==> config.mk <==
export PLATFORM = asap7
export DESIGN_NAME = branch_predictor
export DESIGN_NICKNAME = d
export VERILOG_FILES = /design/src/rtl/pipeline_reg_pkg.sv /design/src/rtl/sat_counter2.sv /design/src/rtl/branch_predictor.sv
export SDC_FILE = /design/constraint.sdc
export NUM_CORES = 2
export LEC_CHECK = 0
export BUFFER_PORTS_ARGS = -buffer_cell BUFx2_ASAP7_75t_R
export CORE_MARGIN = 1.2
export CORE_UTILIZATION = 29
export CORNER = TC
export DETAILED_ROUTE_END_ITERATION = 16
export GPL_TIMING_DRIVEN = 1
export MAX_ROUTING_LAYER = M5
export PLACE_DENSITY = 0.46
export SLEW_MARGIN = 20
export SYNTH_ARGS = -nofsm -noshare
export SYNTH_HDL_FRONTEND = slang
export SYNTH_HIERARCHICAL = 1
export SYNTH_MINIMUM_KEEP_SIZE = 0
export SYNTH_SLANG_ARGS = --single-unit
==> constraint.sdc <==
# times in ps, capacitances in fF
create_clock -name CLK -period 960 [get_ports CLK]
set_clock_uncertainty 15 [all_clocks]
set_input_delay 240 -clock CLK [delete_from_list [all_inputs] [get_ports CLK]]
set_output_delay 240 -clock CLK [all_outputs]
set_load 10 [all_outputs]
==> src/rtl/pipeline_reg_pkg.sv <==
// rtl/pipeline_reg_pkg.sv - shared types and constants for the branch target table
package pipeline_reg_pkg;

    localparam int BPT_IDX_W   = 4;
    localparam int BPT_ENTRIES = 1 << BPT_IDX_W;
    localparam int BPT_TAG_W   = 32 - BPT_IDX_W - 2;

    localparam logic [1:0] BRA_NONE = 2'b00;
    localparam logic [1:0] BRA_BNE  = 2'b01;
    localparam logic [1:0] BRA_BEQ  = 2'b10;

    localparam logic [1:0] CTR_RESET = 2'b01;
    localparam logic [1:0] CTR_ALLOC = 2'b10;

    typedef struct packed {
        logic                 valid;
        logic [BPT_TAG_W-1:0] tag;
        logic [31:0]          target;
        logic [1:0]           ctr;
    } bpt_entry_t;

    function automatic logic [31:0] sat_inc32(input logic [31:0] v);
        return (v == 32'hFFFF_FFFF) ? v : v + 32'd1;
    endfunction

endpackage

==> src/rtl/sat_counter2.sv <==
// rtl/sat_counter2.sv - 2-bit saturating up/down counter next-state function
module sat_counter2 (
    input  logic [1:0] ctr_i,
    input  logic       inc_i,
    output logic [1:0] ctr_o
);

    always_comb begin
        ctr_o = ctr_i;
        if (inc_i) begin
            if (ctr_i != 2'b11) ctr_o = ctr_i + 2'b01;
        end else begin
            if (ctr_i != 2'b00) ctr_o = ctr_i - 2'b01;
        end
    end

endmodule

==> src/rtl/branch_predictor.sv <==
// rtl/branch_predictor.sv - direct-mapped branch target table with EX/MEM training
module branch_predictor
    import pipeline_reg_pkg::*;
#(
    parameter int ENTRIES = BPT_ENTRIES,
    parameter int IDX_W   = BPT_IDX_W,
    parameter int TAG_W   = 32 - IDX_W - 2
) (
    input  logic             CLK,
    input  logic             RST,
    input  logic             stall,
    input  logic [31:0]      lookup_pc,
    output logic             pred_taken,
    output logic [31:0]      pred_target,
    output logic [IDX_W-1:0] pred_index,
    input  logic [1:0]       upd_bra,
    input  logic             upd_zero,
    input  logic [IDX_W-1:0] upd_index,
    input  logic [31:0]      upd_pc,
    input  logic [31:0]      upd_target,
    input  logic             upd_pred_taken,
    output logic             mispredict,
    output logic [31:0]      correct_pc,
    output logic [31:0]      stat_branches,
    output logic [31:0]      stat_mispredicts
);

    bpt_entry_t tbl_q [ENTRIES];
    bpt_entry_t tbl_d [ENTRIES];
    logic [31:0] branches_q, branches_d;
    logic [31:0] mispred_q, mispred_d;

    bpt_entry_t       look_e;
    logic [IDX_W-1:0] look_idx;
    logic             look_hit;

    // Lookup: reset is folded in so fetch never sees a stale prediction mid-reset.
    assign look_idx = lookup_pc[IDX_W+1:2];
    assign look_e   = tbl_q[look_idx];
    assign look_hit = look_e.valid && (look_e.tag == lookup_pc[31:IDX_W+2]);

    assign pred_index  = look_idx;
    assign pred_taken  = !RST && look_hit && look_e.ctr[1];
    assign pred_target = pred_taken ? look_e.target : lookup_pc + 32'd4;

    logic is_br, taken, upd_en, upd_hit;
    bpt_entry_t upd_e;
    logic [1:0] ctr_next;

    assign is_br = (upd_bra == BRA_BNE) || (upd_bra == BRA_BEQ);
    assign taken = ((upd_bra == BRA_BNE) && !upd_zero) ||
                   ((upd_bra == BRA_BEQ) &&  upd_zero);

    assign mispredict = is_br && (taken != upd_pred_taken);
    assign correct_pc = taken ? upd_target : upd_pc + 32'd4;

    assign upd_en  = is_br && !stall;
    assign upd_e   = tbl_q[upd_index];
    assign upd_hit = upd_e.valid && (upd_e.tag == upd_pc[31:IDX_W+2]);

    sat_counter2 u_ctr (
        .ctr_i (upd_e.ctr),
        .inc_i (taken),
        .ctr_o (ctr_next)
    );

    always_comb begin
        tbl_d      = tbl_q;
        branches_d = branches_q;
        mispred_d  = mispred_q;
        if (upd_en) begin
            if (upd_hit) begin
                tbl_d[upd_index].ctr    = ctr_next;
                tbl_d[upd_index].target = upd_target;
            end else if (taken) begin
                tbl_d[upd_index].valid  = 1'b1;
                tbl_d[upd_index].tag    = upd_pc[31:IDX_W+2];
                tbl_d[upd_index].target = upd_target;
                tbl_d[upd_index].ctr    = CTR_ALLOC;
            end
            branches_d = sat_inc32(branches_q);
            if (mispredict) mispred_d = sat_inc32(mispred_q);
        end
    end

    always_ff @(posedge CLK) begin
        if (RST) begin
            for (int i = 0; i < ENTRIES; i++) begin
                tbl_q[i] <= '{valid: 1'b0, tag: '0, target: '0, ctr: CTR_RESET};
            end
            branches_q <= '0;
            mispred_q  <= '0;
        end else begin
            tbl_q      <= tbl_d;
            branches_q <= branches_d;
            mispred_q  <= mispred_d;
        end
    end

    assign stat_branches    = branches_q;
    assign stat_mispredicts = mispred_q;

endmodule

==> qor.log <==
INFO  finish         n_fill_cell=13108
INFO  finish         fin_cells=7257
INFO  placement      io_buffers=240
INFO  pwr            netSwitchingPower=0.799mW
INFO  yosys          synthDistinctLibCells=42
INFO  timing         worst_slew_margin_rel=0.215
INFO  pwr            worst_ir_drop_vdd=2440uV
INFO  timing         report.final.hold_viol_count=0
INFO  clocking       clkSlewWorstSetupHoldPaths=14ps
INFO  setup_path     worstPathRequired=705ps
INFO  job            cap_violations=0
INFO  detailed_routing vias_per_cell=9.58
INFO  clocking       tritoncts_clock_tree=built
INFO  finish         layout.nets=6716
INFO  pwr            sw_frac_of_total=0.253
INFO  detailed_routing postRouteWirelength=31900microns
INFO  detailed_routing vias=69558
INFO  placement      gp_congestion=0.645
INFO  detailed_routing drc=0
INFO  setup_path     crit_path_frequent_cell=BUFx12f_ASAP7_75t_R
INFO  clocking       worstSkewPairLatency=119ps
INFO  finish         areaGrowthSynthToFinish=9.03%
INFO  yosys          synth.cell_area=855squm
INFO  setup_path     worst_path_largest_cell_delay=50ps
INFO  floorplanning  fp.dieH=56.7microns
INFO  yosys          synth_largest_type_area_fraction=0.355
INFO  run_status     violated_checks=negative setup slack
INFO  global_route   grt_pass1_vias=57128
INFO  pwr            seq_power_share=0.412
INFO  clocking       cts.root.buffer_cell=BUFx16f_ASAP7_75t_R
INFO  global_route   grt.overflow.total=0
INFO  timing         max_freq=1030MHz
INFO  setup_path     critical_path.n_buffers_inverters=8
INFO  detailed_routing detail-route-antenna-nets=0
INFO  setup_path     worst-setup-path-type=input port to output pin
INFO  yosys          netlist_instances=6625
INFO  yosys          synth_nets=6732
INFO  setup_path     critPathCaptureType=output pin
INFO  setup_path     worst_path_max_delay_cell=AND5x2_ASAP7_75t_R
INFO  floorplanning  row_count=200
INFO  finish         layout-drive-gt1-share=0.438
INFO  floorplanning  top_level_ports=241
INFO  clocking       cts_hold_repair.buffers=0
INFO  global_route   grt_first_pass_wirelength=43000microns
INFO  global_route   grt_max_degree=137
INFO  timing         finalSetupViolCount=27
INFO  floorplanning  start_util=0.292
INFO  pwr            power.share.clock=0.448
INFO  timing         setup_repair_after_global_routing_missed_its_margin=yes
INFO  detailed_routing drt_first_pass_iters=4
INFO  timing         worst_setup_margin=-12.9ps
INFO  finish         n_antenna_cell=0
INFO  detailed_routing dr.first_iter.drc_count=1783
INFO  pwr            power_density=3390mW/mm^2
INFO  yosys          yosysWarningCount=33
INFO  placement      dp_hpwl=20300microns
INFO  clocking       clock_h_tree_levels=3
INFO  setup_path     path_cells=BUFx16f -> BUFx12f -> BUFx12f -> BUFx12f -> BUFx12f -> NAND2x2 -> OA211x2 -> OR3x1 -> AND2x2 -> XNOR2x2 -> OA21x2 -> OAI21x1 -> NOR2x1 -> AND5x2 -> BUFx12f -> BUFx12f -> AND4x1 -> OR3x2 -> BUFx6f
INFO  timing         worst-slew-pin-transition=251ps
INFO  timing         finalMaxSlewViolations=0
INFO  pwr            cell_internal_pwr=2.36mW
INFO  setup_path     crit_path_max_fanout=9
INFO  floorplanning  placeableCoreArea=0.00293sqmm
INFO  setup_path     category_of_the_worst_setup_path_launch_point=input port
INFO  clocking       cts.sinks=1040
INFO  global_route   globalRouteTotalUtil=0.147
INFO  yosys          synth_top_cell_by_area=DFFHQNx1_ASAP7_75t_R
INFO  yosys          synth_area_leaders=DFFHQNx1_ASAP7_75t_R (35%), OA211x2_ASAP7_75t_R (16%), OAI21x1_ASAP7_75t_R (8.3%)
INFO  floorplanning  die_area=0.00322sqmm
INFO  pwr            total_leakage_power=935nW
INFO  pwr            power.combinational.fraction=0.140
INFO  clocking       cts_buffer_depth=4
INFO  setup_path     crit_path_arrival_time=718ps
INFO  floorplanning  die_w=56.7microns
INFO  detailed_routing wire_per_inst=4.40microns
INFO  timing         final.min_clock_period=973ps
INFO  hold_path      worst_hold_path_type=register to register
INFO  run_status     run_status=finished with violations
INFO  placement      number_of_placed_instances_with_taps_included=7095
INFO  yosys          syn-mean-instance-area=0.129squm
INFO  yosys          postSynthRegisterBits=1040
INFO  pwr            power.total=3.16mW
INFO  yosys          proportion_of_synthesized_chip_area_in_sequential_cells=0.355
INFO  timing         timing.final.crit_share=1.01
INFO  clocking       cts_inserted_buffers=72
INFO  setup_path     cpLargestDelayFamily=simple AND/OR/NAND/NOR gates
## synth_stat cells, drive strengths merged
library cell and count:
AO22 12, OAI21 608, BUF 758, AO33 10
AOI21 54, AOI211 20, OR4 37, NAND2 765
NAND3 3, OAI22 25, AND2 365, OA21 187
OR3 173, AO32 30, OR2 80, XOR2 35
AND4 31, AO21 363, NOR2 165, AND5 14
MAJ 2, INV 305, AO221 26, AO31 3
AO211 2, AND3 98, OA31 1, AOI221 2
OA22 45, AOI22 9, OA222 90, DFFHQN 1040
XNOR2 86, OA33 5, NOR3 7, OR5 14
OA211 1155
## cells by family (layout without fill, tap and decap cells)
group                      count (synthesis)  count (layout)  synth area share
DFF                                     1040            1040             0.355
adders and majority gates                  2               2          0.000307
and+or+nand+nor                         1752            1752             0.182
xor gates and xnor gates                 121             121            0.0227
buffers and inverters                   1063            1093            0.0820
AOI/OAI and AO/OA                       2647            2647             0.358
## power groups by stage
stage | Sequential, mW | Clock (mW) | Combinational, mW
final | 1.30 | 1.41 | 0.443
after global routing | 1.30 | 1.46 | 0.456
after CTS | 1.30 | 1.42 | 0.432
after detailed placement | 1.34 | 0 | 0.419
after global placement | 1.34 | 0 | 0.419
after floorplan | 1.34 | 0 | 0.315
## cells in the final DEF (no fill, tap or decap), types with 31 or more instances in the layout
| cell type | instances |
|---|---|
| OA22x2_ASAP7_75t_R | 45 |
| AND2x2_ASAP7_75t_R | 360 |
| OR3x1_ASAP7_75t_R | 171 |
| BUFx6f_ASAP7_75t_R | 129 |
| BUFx24_ASAP7_75t_R | 79 |
| AND4x1_ASAP7_75t_R | 31 |
| BUFx4f_ASAP7_75t_R | 31 |
| BUFx2_ASAP7_75t_R | 207 |
| DFFHQNx1_ASAP7_75t_R | 1040 |
| NOR2x1_ASAP7_75t_R | 159 |
| AO21x1_ASAP7_75t_R | 333 |
| BUFx3_ASAP7_75t_R | 257 |
| NAND2x1_ASAP7_75t_R | 762 |
| AND3x1_ASAP7_75t_R | 95 |
| OR4x1_ASAP7_75t_R | 37 |
| XOR2x2_ASAP7_75t_R | 35 |
| OR2x2_ASAP7_75t_R | 80 |
| XNOR2x2_ASAP7_75t_R | 86 |
| OA21x2_ASAP7_75t_R | 187 |
| OAI21x1_ASAP7_75t_R | 608 |
| OA222x2_ASAP7_75t_R | 90 |
| AOI21x1_ASAP7_75t_R | 54 |
| INVx1_ASAP7_75t_R | 296 |
| OA211x2_ASAP7_75t_R | 1155 |
## state kept, by name, summed over array words and instances, names as in the netlist
name and count:
stat_mispredicts 32, stat_branches 32, tbl_q 976
## path summary, 6_finish.rpt
kind                start        endpoint  slack, ps  depth (start not counted)
max          lookup_pc[3]  pred_target[5]        -13                         19
min            tbl_q[792]      tbl_q[792]         43                          1
max reg2reg    tbl_q[461]      tbl_q[434]        309                         14
min reg2reg    tbl_q[792]      tbl_q[792]         43                          1
## timing repair
action	4_1_cts	5_1_grt
setup buffers	15	5
pin swaps	18	19
endpoints found under the setup margin	35	36
resized for setup	110	77
cloned	13	7
## stage by stage
stage | worst slack (ps) | utilization | instance area [sq um] | TNS, ps | hold WS [ps]
CTS | 0.0956 | 0.316 | 926 | 0 | 42.4
global placement | -42.0 | 0.300 | 878 | -1181 | 41.8
global route | -19.6 | 0.319 | 933 | -346 | 45.3
floorplan | -1.08 | - | 856 | -13.0 | 39.4
detailed placement | -42.7 | 0.300 | 878 | -1199 | 42.1
finish | -12.9 | 0.319 | 933 | -128 | 42.8
## layer usage
metal  global-route usage  wire length, microns  vias up
M4                 0.0308                  3220      358
M2                  0.286                 13300    40860
M3                  0.221                 14900     4663
M5                 0.0127                   529        0
M7                      -                     0        -
M1                      -                     -    23677
M6                      -                     0        0
## cell type report
cell class                 count  area, sq um  area share
timing repair buffer         668         74.3      0.0797
multi-input combinational   4522          484       0.519
tap                          602         17.6      0.0188
clock inverter                13         1.55     0.00166
sequential                  1040          303       0.325
inverter                     305         13.8      0.0148
clock buffer                 107         38.0      0.0408
(Power assumes the default switching activity.)
